File: src/rtl/rv32_mem_pkg.sv
// Shared types and defaults for the RV32 memory arbiter.
//   arb_state_t  : arbiter FSM states (IDLE -> ISSUE -> RESP -> IDLE)
//   DEF_TIMEOUT  : default ISSUE-cycle budget before an error completion
//   DEF_ERR_DATA : default read data returned on a timed-out transaction
//   cnt_width()  : timeout counter width, never narrower than 1 bit
//   idx_width()  : port index width, never narrower than 1 bit
package rv32_mem_pkg;

  typedef enum logic [1:0] {
    ST_IDLE  = 2'd0,
    ST_ISSUE = 2'd1,
    ST_RESP  = 2'd2
  } arb_state_t;

  localparam int          DEF_TIMEOUT  = 255;
  localparam logic [31:0] DEF_ERR_DATA = 32'h0;

  function automatic int cnt_width(input int timeout);
    return (timeout < 1) ? 1 : $clog2(timeout + 1);
  endfunction

  function automatic int idx_width(input int n);
    return (n < 2) ? 1 : $clog2(n);
  endfunction

endpackage

File: src/rtl/rv32_rr_arbiter.sv
// Combinational rotating-priority grant.
//   req     : per-port request vector
//   ptr     : index searched first (tie to 0 for fixed priority, port 0 highest)
//   gnt     : one-hot grant
//   gnt_idx : binary index of the granted port
//   any     : at least one request present
module rv32_rr_arbiter
  import rv32_mem_pkg::*;
#(
  parameter int NUM_PORTS = 2,
  parameter int IDX_W     = idx_width(NUM_PORTS)
) (
  input  logic [NUM_PORTS-1:0] req,
  input  logic [IDX_W-1:0]     ptr,
  output logic [NUM_PORTS-1:0] gnt,
  output logic [IDX_W-1:0]     gnt_idx,
  output logic                 any
);

  always_comb begin
    int p;
    p       = 0;
    gnt     = '0;
    gnt_idx = '0;
    any     = 1'b0;
    // Walk the ports starting at ptr, wrapping; first hit wins.
    for (int k = 0; k < NUM_PORTS; k++) begin
      p = (int'(ptr) + k) % NUM_PORTS;
      if (!any && req[p]) begin
        any     = 1'b1;
        gnt[p]  = 1'b1;
        gnt_idx = IDX_W'(p);
      end
    end
  end

endmodule

File: src/rtl/rv32_mem_arbiter.sv
// N-port arbiter merging fetch / load-store / DMA requesters onto one
// valid/ready memory port, with one transaction outstanding at a time.
//   clk, rst          : clock, asynchronous active-high reset
//   req_valid/instr   : per-port request and fetch qualifier
//   req_addr/wdata/wstrb : packed per-port request payload (wstrb 0 = read)
//   req_ready/req_err : one-hot single-cycle completion (+error) pulse
//   req_rdata         : read data, valid with req_ready
//   mem_*             : downstream request, held stable through ISSUE
//   mem_rdata/mem_rdy : downstream completion
//   busy              : FSM not idle
module rv32_mem_arbiter
  import rv32_mem_pkg::*;
#(
  parameter int               NUM_PORTS = 2,
  parameter int               ADDR_W    = 32,
  parameter int               DATA_W    = 32,
  parameter int               RR_MODE   = 0,
  parameter int               TIMEOUT   = DEF_TIMEOUT,
  parameter logic [DATA_W-1:0] ERR_DATA = DATA_W'(DEF_ERR_DATA)
) (
  input  logic                            clk,
  input  logic                            rst,
  input  logic [NUM_PORTS-1:0]            req_valid,
  input  logic [NUM_PORTS-1:0]            req_instr,
  input  logic [NUM_PORTS*ADDR_W-1:0]     req_addr,
  input  logic [NUM_PORTS*DATA_W-1:0]     req_wdata,
  input  logic [NUM_PORTS*(DATA_W/8)-1:0] req_wstrb,
  output logic [NUM_PORTS-1:0]            req_ready,
  output logic [NUM_PORTS-1:0]            req_err,
  output logic [DATA_W-1:0]               req_rdata,
  output logic                            mem_valid,
  output logic                            mem_instr,
  output logic [ADDR_W-1:0]               mem_addr,
  output logic [DATA_W-1:0]               mem_wdata,
  output logic [(DATA_W/8)-1:0]           mem_wstrb,
  input  logic [DATA_W-1:0]               mem_rdata,
  input  logic                            mem_rdy,
  output logic                            busy
);

  localparam int STRB_W = DATA_W / 8;
  localparam int IDX_W  = idx_width(NUM_PORTS);
  localparam int CNT_W  = cnt_width(TIMEOUT);
  // Expiry fires in the TIMEOUT-th ISSUE cycle, so mem_valid lasts exactly TIMEOUT cycles.
  localparam logic [CNT_W-1:0] CNT_LAST  = (TIMEOUT == 0) ? '0 : CNT_W'(TIMEOUT - 1);
  localparam logic [IDX_W-1:0] LAST_PORT = IDX_W'(NUM_PORTS - 1);

  logic [NUM_PORTS-1:0][ADDR_W-1:0] addr_a;
  logic [NUM_PORTS-1:0][DATA_W-1:0] wdata_a;
  logic [NUM_PORTS-1:0][STRB_W-1:0] wstrb_a;

  assign addr_a  = req_addr;
  assign wdata_a = req_wdata;
  assign wstrb_a = req_wstrb;

  arb_state_t state_q, state_d;

  logic [IDX_W-1:0]     rr_ptr_q, arb_ptr, arb_idx, grant_q;
  logic [NUM_PORTS-1:0] arb_gnt, gnt_oh_q;
  logic                 arb_any;

  logic                 sel_instr;
  logic [ADDR_W-1:0]    sel_addr;
  logic [DATA_W-1:0]    sel_wdata;
  logic [STRB_W-1:0]    sel_wstrb;

  logic                 lat_instr_q;
  logic [ADDR_W-1:0]    lat_addr_q;
  logic [DATA_W-1:0]    lat_wdata_q;
  logic [STRB_W-1:0]    lat_wstrb_q;
  logic [DATA_W-1:0]    resp_data_q;
  logic                 err_q;
  logic [CNT_W-1:0]     cnt_q;

  logic                 take_req, take_rsp, take_err;
  logic                 in_issue, in_resp;

  // ---------------- arbitration (only consumed in IDLE) ----------------
  assign arb_ptr = (RR_MODE != 0) ? rr_ptr_q : '0;

  rv32_rr_arbiter #(
    .NUM_PORTS (NUM_PORTS),
    .IDX_W     (IDX_W)
  ) u_arb (
    .req     (req_valid),
    .ptr     (arb_ptr),
    .gnt     (arb_gnt),
    .gnt_idx (arb_idx),
    .any     (arb_any)
  );

  always_comb begin
    sel_instr = 1'b0;
    sel_addr  = '0;
    sel_wdata = '0;
    sel_wstrb = '0;
    for (int i = 0; i < NUM_PORTS; i++) begin
      if (arb_gnt[i]) begin
        sel_instr = req_instr[i];
        sel_addr  = addr_a[i];
        sel_wdata = wdata_a[i];
        sel_wstrb = wstrb_a[i];
      end
    end
  end

  // ---------------- FSM ----------------
  always_ff @(posedge clk or posedge rst) begin
    if (rst) state_q <= ST_IDLE;
    else     state_q <= state_d;
  end

  always_comb begin
    state_d  = state_q;
    take_req = 1'b0;
    take_rsp = 1'b0;
    take_err = 1'b0;
    case (state_q)
      ST_IDLE: begin
        if (arb_any) begin
          take_req = 1'b1;
          state_d  = ST_ISSUE;
        end
      end
      ST_ISSUE: begin
        // A completion in the expiry cycle beats the timeout.
        if (mem_rdy) begin
          take_rsp = 1'b1;
          state_d  = ST_RESP;
        end else if (TIMEOUT != 0 && cnt_q == CNT_LAST) begin
          take_err = 1'b1;
          state_d  = ST_RESP;
        end
      end
      ST_RESP: state_d = ST_IDLE;
      default: state_d = ST_IDLE;
    endcase
  end

  // ---------------- latched request, counter, response ----------------
  always_ff @(posedge clk or posedge rst) begin
    if (rst) begin
      grant_q     <= '0;
      gnt_oh_q    <= '0;
      rr_ptr_q    <= '0;
      lat_instr_q <= 1'b0;
      lat_addr_q  <= '0;
      lat_wdata_q <= '0;
      lat_wstrb_q <= '0;
      resp_data_q <= '0;
      err_q       <= 1'b0;
      cnt_q       <= '0;
    end else begin
      if (take_req) begin
        grant_q     <= arb_idx;
        gnt_oh_q    <= arb_gnt;
        lat_instr_q <= sel_instr;
        lat_addr_q  <= sel_addr;
        lat_wdata_q <= sel_wdata;
        lat_wstrb_q <= sel_wstrb;
        cnt_q       <= '0;
        err_q       <= 1'b0;
      end else if (state_q == ST_ISSUE) begin
        cnt_q <= cnt_q + 1'b1;
      end
      if (take_rsp) resp_data_q <= mem_rdata;
      if (take_err) begin
        resp_data_q <= ERR_DATA;
        err_q       <= 1'b1;
      end
      // Next search starts just past the port that was served.
      if (state_q == ST_RESP && RR_MODE != 0)
        rr_ptr_q <= (grant_q == LAST_PORT) ? '0 : grant_q + 1'b1;
    end
  end

  // ---------------- outputs: zero outside their owning state ----------------
  assign in_issue  = (state_q == ST_ISSUE);
  assign in_resp   = (state_q == ST_RESP);
  assign busy      = (state_q != ST_IDLE);

  assign mem_valid = in_issue;
  assign mem_instr = in_issue & lat_instr_q;
  assign mem_addr  = in_issue ? lat_addr_q  : '0;
  assign mem_wdata = in_issue ? lat_wdata_q : '0;
  assign mem_wstrb = in_issue ? lat_wstrb_q : '0;

  assign req_ready = in_resp ? gnt_oh_q : '0;
  assign req_err   = (in_resp && err_q) ? gnt_oh_q : '0;
  assign req_rdata = in_resp ? resp_data_q : '0;

endmodule

File: config.mk
export PLATFORM = ihp-sg13g2
export DESIGN_NAME = rv32_mem_arbiter
export DESIGN_NICKNAME = d
export VERILOG_FILES = /design/src/rtl/rv32_mem_pkg.sv /design/src/rtl/rv32_rr_arbiter.sv /design/src/rtl/rv32_mem_arbiter.sv
export SDC_FILE = /design/constraint.sdc
export NUM_CORES = 1
export LEC_CHECK = 0
export BUFFER_PORTS_ARGS = -buffer_cell sg13g2_buf_4
export CORE_AREA = 20 20 172 175
export CTS_CLUSTER_SIZE = 7
export DETAILED_ROUTE_END_ITERATION = 6
export DIE_AREA = 0 0 192 195
export HOLD_SLACK_MARGIN = 0.02
export PLACE_DENSITY = 0.78
export SYNTH_ARGS = -nofsm -noshare
export SYNTH_HDL_FRONTEND = slang
export SYNTH_SLANG_ARGS = --single-unit
File: constraint.sdc
create_clock -name clk -period 2.8 [get_ports clk]
set_clock_uncertainty 0.15 [all_clocks]
set_input_delay 0.42 -clock clk [delete_from_list [all_inputs] [get_ports clk]]
set_output_delay 0.42 -clock clk [all_outputs]
set_load 0.03 [all_outputs]
* After elaboration in Yosys (flattened, before gate mapping)
Index checks and enable logic that the tools add are counted.
Storage, ports and cells: flip-flop bits (word level) 114, logic and storage cells 60, input bits 175
Cells by class: reduce and logical (&&, ||, !) cells 9, bitwise gates (word level) 1, eq/ne operators 5, $add $sub $neg 1, muxes and demuxes 35
Operators by type and width (number):
- 2-to-1 mux 32 bit | 9
- 2-to-1 mux 8 bit | 2
- 2-to-1 mux 1 bit | 14
- 2-to-1 mux 2 bit | 6
- 2-to-1 mux 4 bit | 3
- adder 8 x 1 -> 8 bit (second input constant) | 1
- equality test 8 bit (second input constant) | 1
- nonzero test 2 bit | 4
- one-hot mux 2 bit (2 select lines) | 1
- inequality test 3 x 2 -> 1 bit (second input constant) | 1
- equality test 2 x 1 -> 1 bit (second input constant) | 1
- equality test 2 bit (second input constant) | 1
- logical AND 1 bit | 2
- zero test 2 bit | 1
- inequality test 2 bit (second input constant) | 1
- AND reduction 2 bit | 1
- bitwise AND 1 bit | 1
- zero test 1 bit | 1

* Longest topological paths before layout
Gate-level depths: netlist of the first run.
word-level depth 8, mapped depth 8, mapped depth without buffers 5

* By module
From an unflattened synthesis of the first run, not the netlist that was laid out.
Unflattened totals: cell total of the unflattened synthesis 601, area total of the unflattened synthesis 10355.7 um^2
By module, submodules not included:
- rv32_mem_arbiter | sequential area each 5584.7 um^2, cells each 595, area each 10306.7 um^2, instances 1
- rv32_rr_arbiter | sequential area each 0.0 um^2, cells each 6, area each 49.0 um^2, instances 1

* Worst setup path before layout of the first run
Ideal clock, no wire load.
path kind register -> output, start point reg state_q[1], end point out mem_wdata[25], buffers on the path 3, arrival time 940 ps, path slack 1290 ps, stages on the path, launching flop included 7, cell sequence dfrbpq_1 -> nand2b_1 -> buf_8 -> inv_2 -> buf_2 -> buf_1 -> and2_1
Between the ends: word-level cells in the longest chain between the ends 2
RTL lines:
- from (decl) | RTL line rv32_mem_arbiter.sv:56 | arb_state_t state_q, state_d;
- from (signal assigned) | RTL line rv32_mem_arbiter.sv:110 | else state_q <= state_d;
- equality test 2 x 1 -> 1 bit | RTL line rv32_mem_arbiter.sv:178 | assign in_issue = (state_q == ST_ISSUE);
- via mem_valid | RTL line rv32_mem_arbiter.sv:31 | output logic mem_valid,
- 2-to-1 mux 32 bit | RTL line rv32_mem_arbiter.sv:185 | assign mem_wdata = in_issue ? lat_wdata_q : '0;
- to (decl) | RTL line rv32_mem_arbiter.sv:34 | output logic [DATA_W-1:0] mem_wdata,
The timed path passes the listed nets, and every way through them passes these cells.

* Worst setup path after layout of the first run
start point reg state_q[1], end point out mem_wdata[16]
Between the ends: word-level cells in the longest chain between the ends 2
RTL lines (RTL line):
- equality test 2 x 1 -> 1 bit | rv32_mem_arbiter.sv:178
- 2-to-1 mux 32 bit | rv32_mem_arbiter.sv:185
Every way passes these cells.

==> impl_summary.log, run 1 <==
[metrics] run status: finished with violations
[metrics] violated checks: fanout limit
[metrics] synthesis-to-finish area growth: 57.8%
[metrics] number of antenna violations at the first check in global routing: 0
[metrics] Buffers on Ports: approximately 280
[metrics] count of endpoints failing setup in the final report: 0
[metrics] pin count of the biggest net entering global routing: 17
[metrics] starting density of the core: a little over two fifths
[metrics] portion of the post-synthesis area used by sequential elements: a little under three fifths
[metrics] switching power of the nets: 0.00224 W
[metrics] final max-slew violation count: 0
[metrics] H-tree lvl count: 5
[metrics] number of maximum-capacitance violations: 0
[metrics] clock network fraction of design power: 28.9%
[metrics] number of register bits inferred by synthesis: roughly 110
[metrics] top cells by instance count after synthesis: sg13g2_and2_1 (144), sg13g2_dfrbpq_1 (114), sg13g2_inv_1 (75)
[metrics] wire length of the first global-routing pass: 43.6 mm
[metrics] Worst Tran Pin Value: 0.466 ns
[metrics] Crit Path Class: reg -> out
[metrics] floorplan die area: 37400 sq um
[metrics] fraction of power consumed by sequential logic: about two fifths
[metrics] Layout Nets: between 1000 and 1500
[metrics] routed wirelength normalized by instance count: 30.4 um
[metrics] leading post-synthesis cells by cell area: sg13g2_dfrbpq_1 (56%), sg13g2_and2_1 (13%), sg13g2_a22oi_1 (7.6%)
[metrics] synthesized area: ~9900 sq um
[metrics] Max Fanout on Critical Path: 8
[metrics] maximum ir drop on the vdd rail: 0.00740 V
[metrics] clock slew seen by the registers of the worst setup and hold paths: 0.02 ns
[metrics] combinational power share: 29.1%
[metrics] wirelength, routed: 29.2 mm
[metrics] mean area per synthesized cell: 16.9 sq um
[metrics] count of filler cells inserted in the layout: about 1100
[metrics] count of buffers added by post-CTS timing repair for setup: 0
[metrics] headroom to the max-slew limit: between 80% and 90%
[metrics] Yosys top cell area share: between 50% and 60%
[metrics] Most used DFF post-synth: sg13g2_dfrbpq_1
[metrics] period utilisation layout: 79.4%
[metrics] sink count of the clock tree: 114
[metrics] # placed instances: 899
[metrics] Vias/cell: 5.60
[metrics] sum of net half-perimeters after detailed placement: 23.6 mm
[metrics] overall track demand over capacity in global routing: 10.4%
[metrics] final weighted congestion in routability-driven placement: 0.640
[metrics] total iterations of the first detailed-routing run: 4
[metrics] Worst setup EP type: output port
[metrics] final-report hold violation count: 0
[metrics] count leader, synth: sg13g2_and2_1
[metrics] data arrival time at the worst-slack endpoint: 1.65 ns
[metrics] starting DRC count in detailed routing: 315
[metrics] most area-hungry cell type in the Yosys netlist: sg13g2_dfrbpq_1
[metrics] Post-DRT Antenna Nets: 0
[metrics] power density over the cells: between 500 and 600 nW/um^2
[metrics] RSZ-0062 raised after global routing: false
[metrics] final critical-path required period: 2.22 ns
[metrics] kind of path behind the tightest hold check: in -> reg
[metrics] CTS tree: built
[metrics] fraction of power spent switching nets: a little over a quarter
[metrics] Die Y-Extent: 195 um
[metrics] post-route Metal2 wirelength: 14.4 mm
[metrics] Metal3 layer wire length in the routed design: roughly 14 mm
[metrics] Max Clk Rate: 0.450 GHz
[metrics] total clock buffers created by CTS: 49
[metrics] ratio of cells with drive above 1 in the final layout: between 30% and 40%
[metrics] drc violations: 0
[metrics] core utilization of the finished layout: approximately two thirds
[metrics] Yosys warning count: 1
[metrics] Worst setup SP type: flop
[metrics] sum of negative setup slack: 0 ns
[metrics] Internal: roughly 0.006 W
[metrics] vias after detailed routing: around 5400
[metrics] Static Leak: roughly 620 nW
[metrics] length of routed Metal4 wiring: 829 um
[metrics] total number of placement rows: 40
[metrics] Clock Path Buffers: 3
[metrics] Synth Instances: 588
[metrics] Clk Tree Root Cell: sg13g2_buf_8
[metrics] total congestion overflow: 0
[metrics] number of global-route vias before repair: 5852
[metrics] Die X-Extent: 192 um
[metrics] count of placed standard cells in the final layout, fillers left out: 962
[metrics] Netlist cell types: 25
[metrics] I/O pin count: around 280
[metrics] number of max-fanout violations in the final report: 1
[metrics] syn_nets: 763
[metrics] Ant. Diodes: 0
[metrics] Hold Buf Count CTS: 0
[metrics] number of gates resized after cts: 0
[metrics] Clock Latency Late Sink: between 0.3 and 0.4 ns
[metrics] CORE AREA: approximately 23000 sq um
[metrics] Well-Tap Cells: 0
[metrics] data required time of the worst path: 2.23 ns
[worst paths after layout]
kind                                     from              end  slack, ns  depth (start not counted)
worst max-delay path               state_q[1]    mem_wdata[16]       0.58                          7
worst min-delay path            req_wdata[60]  lat_wdata_q[28]       0.08                          3
worst max register to register       cnt_q[2]  resp_data_q[24]       0.97                          7
worst min register to register    gnt_oh_q[1]      gnt_oh_q[1]       0.14                          2
max in group asynchronous                 rst   lat_wstrb_q[2]       1.54                          5
min in group asynchronous                 rst      gnt_oh_q[1]       0.25                          2
[registers in the layout (all words and copies together) (netlist names)]
signal	flops
lat_instr_q	1
resp_data_q	32
lat_wstrb_q	4
gnt_oh_q	2
lat_addr_q	32
cnt_q	8
lat_wdata_q	32
state_q	2
err_q	1
[placed cells by master, fill, tap and decap left out, types with 2 or more instances in the layout]
| master | synthesis | layout |
|---|---|---|
| sg13g2_nand3_1 | 5 | 5 |
| sg13g2_buf_2 | 13 | 2 |
| sg13g2_nand2_1 | 5 | 5 |
| sg13g2_buf_8 | 5 | 33 |
| sg13g2_and2_1 | 144 | 144 |
| sg13g2_inv_1 | 75 | 89 |
| sg13g2_nand2b_1 | 3 | 3 |
| sg13g2_buf_4 | 4 | 281 |
| sg13g2_buf_16 | 0 | 16 |
| sg13g2_a21oi_1 | 4 | 4 |
| sg13g2_nor2_1 | 3 | 3 |
| sg13g2_xnor2_1 | 3 | 3 |
| sg13g2_a22oi_1 | 70 | 70 |
| sg13g2_dfrbpq_1 | 114 | 114 |
| sg13g2_a21o_1 | 33 | 33 |
| sg13g2_buf_1 | 24 | 74 |
| sg13g2_o21ai_1 | 74 | 74 |
[kinds of logic (layout without fill, tap and decap cells)]
| logic type | Yosys count | in the layout | share of synthesized area [%] |
|---|---|---|---|
| xor+xnor | 4 | 4 | 0.584 |
| compound gates | 181 | 181 | 19.0 |
| buf+inv | 122 | 496 | 8.89 |
| simple gates | 167 | 167 | 15.3 |
| flops | 114 | 114 | 56.2 |
[power groups by stage]
stage | logic, W | clock network (W) | registers (W)
3_3_place_gp | 0.00233 | 0 | 0.00346
5_1_grt | 0.00259 | 0.00250 | 0.00351
6_report | 0.00239 | 0.00238 | 0.00346
2_1_floorplan | 0.00146 | 0 | 0.00339
4_1_cts | 0.00241 | 0.00240 | 0.00346
3_5_place_dp | 0.00240 | 0 | 0.00347
[area by class of cell]
| type | count | area, sq um | share of cell area [%] |
|---|---|---|---|
| Multi-Input combinational cell | 352 | 3470 | 22.1 |
| Clock inverter | 14 | 76.2 | 0.486 |
| Sequential cell | 114 | 5580 | 35.6 |
| Clock buffer | 49 | 1500 | 9.59 |
| Inverter | 76 | 415 | 2.65 |
| Timing Repair Buffer | 357 | 4630 | 29.5 |
[per-layer routing]
layer / vias up / part of all wire, % / track usage [%]
Metal5: - / 0 / 0
Metal4: 0 / 2.8 / 0.0469
Metal3: 122 / 48 / 17.5
Metal2: 2488 / 49 / 24.6
Metal1: 2778 / - / -
[through the flow]
stage          total power, W  setup WS (ns)  instance area [sq um]  hold slack (ns)
2_1_floorplan         0.00485         0.0668                   9940            0.119
3_3_place_gp          0.00578           1.01                  14100            0.132
3_5_place_dp          0.00586          0.950                  14100            0.136
4_1_cts               0.00827          0.570                  15700           0.0668
5_1_grt               0.00860          0.428                  15700           0.0627
6_report              0.00824          0.576                  15700           0.0825
[critical path, cell delays in order (launching register included)]
cell             delay, ns
sg13g2_dfrbpq_1       0.18
sg13g2_nand2b_1       0.22
sg13g2_inv_2          0.10
sg13g2_buf_1          0.19
sg13g2_buf_1          0.18
sg13g2_buf_1          0.18
sg13g2_and2_1         0.13
sg13g2_buf_4          0.11
Note: power is estimated with default switching activity, not from simulation.
==> inputs of run 2 (changes only) <==
--- a/config.mk
+++ b/config.mk
@@ -6,10 +6,10 @@
 export NUM_CORES = 1
 export LEC_CHECK = 0
 export BUFFER_PORTS_ARGS = -buffer_cell sg13g2_buf_4
-export CORE_AREA = 20 20 172 175
+export CORE_AREA = 20 20 168 171
 export CTS_CLUSTER_SIZE = 7
 export DETAILED_ROUTE_END_ITERATION = 6
-export DIE_AREA = 0 0 192 195
+export DIE_AREA = 0 0 188 191
 export HOLD_SLACK_MARGIN = 0.02
 export PLACE_DENSITY = 0.78
 export SYNTH_ARGS = -nofsm -noshare
==> constraint.sdc (replaced) <==
create_clock -name clk -period 2.31 [get_ports clk]
set_clock_uncertainty 0.15 [all_clocks]
set_input_delay 0.3465 -clock clk [delete_from_list [all_inputs] [get_ports clk]]
set_output_delay 0.3465 -clock clk [all_outputs]
set_load 0.03 [all_outputs]
==> impl_summary.log, run 2 (synthesis results as in run 1) <==
[metrics] sum of negative setup slack: 0 ns (unchanged)
[metrics] violated checks: fanout limit (unchanged)
[metrics] Static Leak: 517 nW (was 617 nW)
[metrics] Die Y-Extent: 191 um (was 195 um)
[metrics] Clk Tree Root Cell: sg13g2_buf_8 (unchanged)
[metrics] # placed instances: 902 (was 899)
[metrics] run status: finished with violations (unchanged)
[metrics] floorplan die area: 35900 sq um (was 37400 sq um)
[metrics] worst setup slack before clock tree synthesis: 0.594 ns (was 0.950 ns)
[metrics] Max Fanout on Critical Path: 8 (unchanged)
[metrics] count of buffering cells on the critical path with inverters included: 5 (unchanged)
[metrics] sink count of the clock tree: 114 (unchanged)
[metrics] Vias/cell: 5.83 (was 5.60)
[metrics] clock slew seen by the registers of the worst setup and hold paths: 0.02 ns (about the same)
[metrics] count of placed standard cells in the final layout, fillers left out: 1030 (was 962)
[metrics] Worst Tran Pin Value: 0.373 ns (was 0.466 ns)
[metrics] Layout Nets: 1193 (was 1125)
[metrics] Register-to-Register Setup Slack: 0.70 ns (was 0.97 ns)
[metrics] count of endpoints failing setup in the final report: 0 (unchanged)
[metrics] starting DRC count in detailed routing: 382 (was 315)
[metrics] maximum ir drop on the vdd rail: 0.00634 V (was 0.00740 V)
[metrics] Crit Path Class: reg -> out (unchanged)
[metrics] CORE AREA: 21800 sq um (was 22900 sq um)
[metrics] Crit path largest cell delay: 0.22 ns (about the same)
[metrics] vias after detailed routing: 6005 (was 5388)
[metrics] starting density of the core: 45.6% (was 43.3%)
[metrics] final critical-path required period: 2.14 ns
[metrics] final weighted congestion in routability-driven placement: 0.664 (was 0.640)
[metrics] number of maximum-capacitance violations: 0 (unchanged)
[metrics] slowest stage cell, crit path: sg13g2_nand2b_1 (unchanged)
[metrics] area of all sequential standard cells: 5580 sq um (unchanged)
[metrics] wirelength, routed: 32.9 mm (was 29.2 mm)
[metrics] Worst setup EP type: output port (unchanged)
[metrics] synthesis-to-finish area growth: 68.9% (was 57.8%)
[metrics] Most common cell on crit path: sg13g2_buf_1 (unchanged)
[metrics] number of max-fanout violations in the final report: 1 (unchanged)
[metrics] Clock Latency Late Sink: 0.36 ns (about the same)
[metrics] data required time of the worst path: 1.81 ns (was 2.23 ns)
[metrics] chain of cells forming the critical path: nand2b_1, inv_2, buf_1, buf_1, buf_1, and2_1, buf_4 (unchanged)
[metrics] Area after DPL: 14100 sq um (about the same)
[metrics] headroom to the max-slew limit: 85.1% (was 81.4%)
[metrics] CTS tree: built (unchanged)
[metrics] ratio of cells with drive above 1 in the final layout: 33.3% (was 34.8%)
[metrics] power density over the cells: 605 nW/um^2 (was 525 nW/um^2)
[metrics] sum of net half-perimeters after detailed placement: 24.2 mm (was 23.6 mm)
[metrics] Well-Tap Cells: 0 (unchanged)
[metrics] kind of path behind the tightest hold check: in -> reg (unchanged)
[metrics] drc violations: 0 (unchanged)
[metrics] Worst setup SP type: flop (unchanged)
[metrics] leading cell types in the layout, fill and taps excluded: sg13g2_buf_4 (281), sg13g2_and2_1 (144), sg13g2_dfrbpq_1 (114) (unchanged)
[metrics] area taken by multi-input logic gates: 3470 sq um (unchanged)
[metrics] overall track demand over capacity in global routing: 12.0% (was 10.4%)
[metrics] Ant. Diodes: 0 (unchanged)
[metrics] wire length of the first global-routing pass: 48.3 mm (was 43.6 mm)
[metrics] final-report hold violation count: 0 (unchanged)
[metrics] Clock Path Buffers: 3 (unchanged)
[metrics] Max Clk Rate: 0.468 GHz
[metrics] number of antenna violations at the first check in global routing: 0 (unchanged)
[metrics] I/O pin count: 282 (unchanged)
[metrics] total number of placement rows: 39 (was 40)
[metrics] total clock buffers created by CTS: 49 (unchanged)
[metrics] routed wirelength normalized by instance count: 31.9 um (was 30.4 um)
[metrics] most common cell after layout, fill and taps aside: sg13g2_buf_4 (unchanged)
[metrics] Buffers on Ports: 281 (unchanged)
[metrics] Final Cell Area: 16800 sq um (was 15700 sq um)
[metrics] H-tree lvl count: 5 (unchanged)
[metrics] data arrival time at the worst-slack endpoint: 1.64 ns (was 1.65 ns)
[metrics] final max-slew violation count: 0 (unchanged)
[metrics] number of global-route vias before repair: 6261 (was 5852)
[metrics] count of filler cells inserted in the layout: 813 (was 1053)
[metrics] period utilisation layout: 92.5%
[metrics] total iterations of the first detailed-routing run: 5 (was 4)
[metrics] cell type group with the largest total delay on the critical path: buffers and inverters (unchanged)
[metrics] worst setup slack after layout: 0.173 ns (was 0.576 ns)
[metrics] worst hold margin: 0.0312 ns (was 0.0825 ns)
[metrics] largest registers ranked by flip-flop count: lat_addr_q (32), lat_wdata_q (32), resp_data_q (32) (unchanged)
[metrics] Die X-Extent: 188 um (was 192 um)
[metrics] Post-DRT Antenna Nets: 0 (unchanged)
[metrics] RSZ-0062 raised after global routing: false (unchanged)
[metrics] total congestion overflow: 0 (unchanged)
[metrics] pin count of the biggest net entering global routing: 17 (unchanged)
run 2: cell types whose count changed in the layout (fill, tap and decap cells not counted):
cell | before | now
sg13g2_dlygate4sd3_1 | 0 | 65
sg13g2_buf_2 | 2 | 9
sg13g2_buf_1 | 74 | 70
sg13g2_inv_1 | 89 | 88
sg13g2_inv_2 | 1 | 2
run 2: tightest hold or removal path: stages:
cell and delay [ns]:
sg13g2_buf_4 0.06, sg13g2_inv_1 0.03, sg13g2_o21ai_1 0.06
run 2: layout make-up:
class | count | share of cell area (%)
Clock buffer | 49 | 8.96
Inverter | 76 | 2.49
Clock inverter | 14 | 0.454
Multi-Input combinational cell | 352 | 20.7
Timing Repair Buffer | 425 | 34.1
Sequential cell | 114 | 33.3
run 2: report_power, final:
group | internal, W | switching [W]
Clock | 0.00206 | 0.000794
Combinational | 0.00138 | 0.00169
Sequential | 0.00390 | 0.000327
run 2: stage by stage:
stage               power (W)  util, %
finish                 0.0102     77.0
global route           0.0106     77.0
CTS                    0.0101     76.5
detailed placement    0.00713     64.9
global placement      0.00703     64.9
floorplan             0.00587        -
run 2: layer usage:
metal   wire length [um]  global-route usage, %  vias to the layer above
Metal2             17100                   30.9                     2844
Metal1                 -                      -                     2918
Metal4              1740                   1.01                        8
Metal5                17                      0                        -
Metal3             14000                   17.9                      235
run 2: timing repair:
action,CTS,global route
hold endpoints to repair,58,7
gates resized for setup,0,0
setup buffers,0,0
hold buffers,58,7
run 2: final timing paths:
check                                   to          from  cells after the start
max                          mem_wdata[20]    state_q[1]                      7
min                         lat_addr_q[31]  req_addr[63]                      3
max reg2reg                resp_data_q[27]    state_q[1]                      8
min reg2reg                       cnt_q[6]      cnt_q[6]                      1
max in group asynchronous  resp_data_q[15]           rst                      5
min in group asynchronous   lat_addr_q[22]           rst                      2
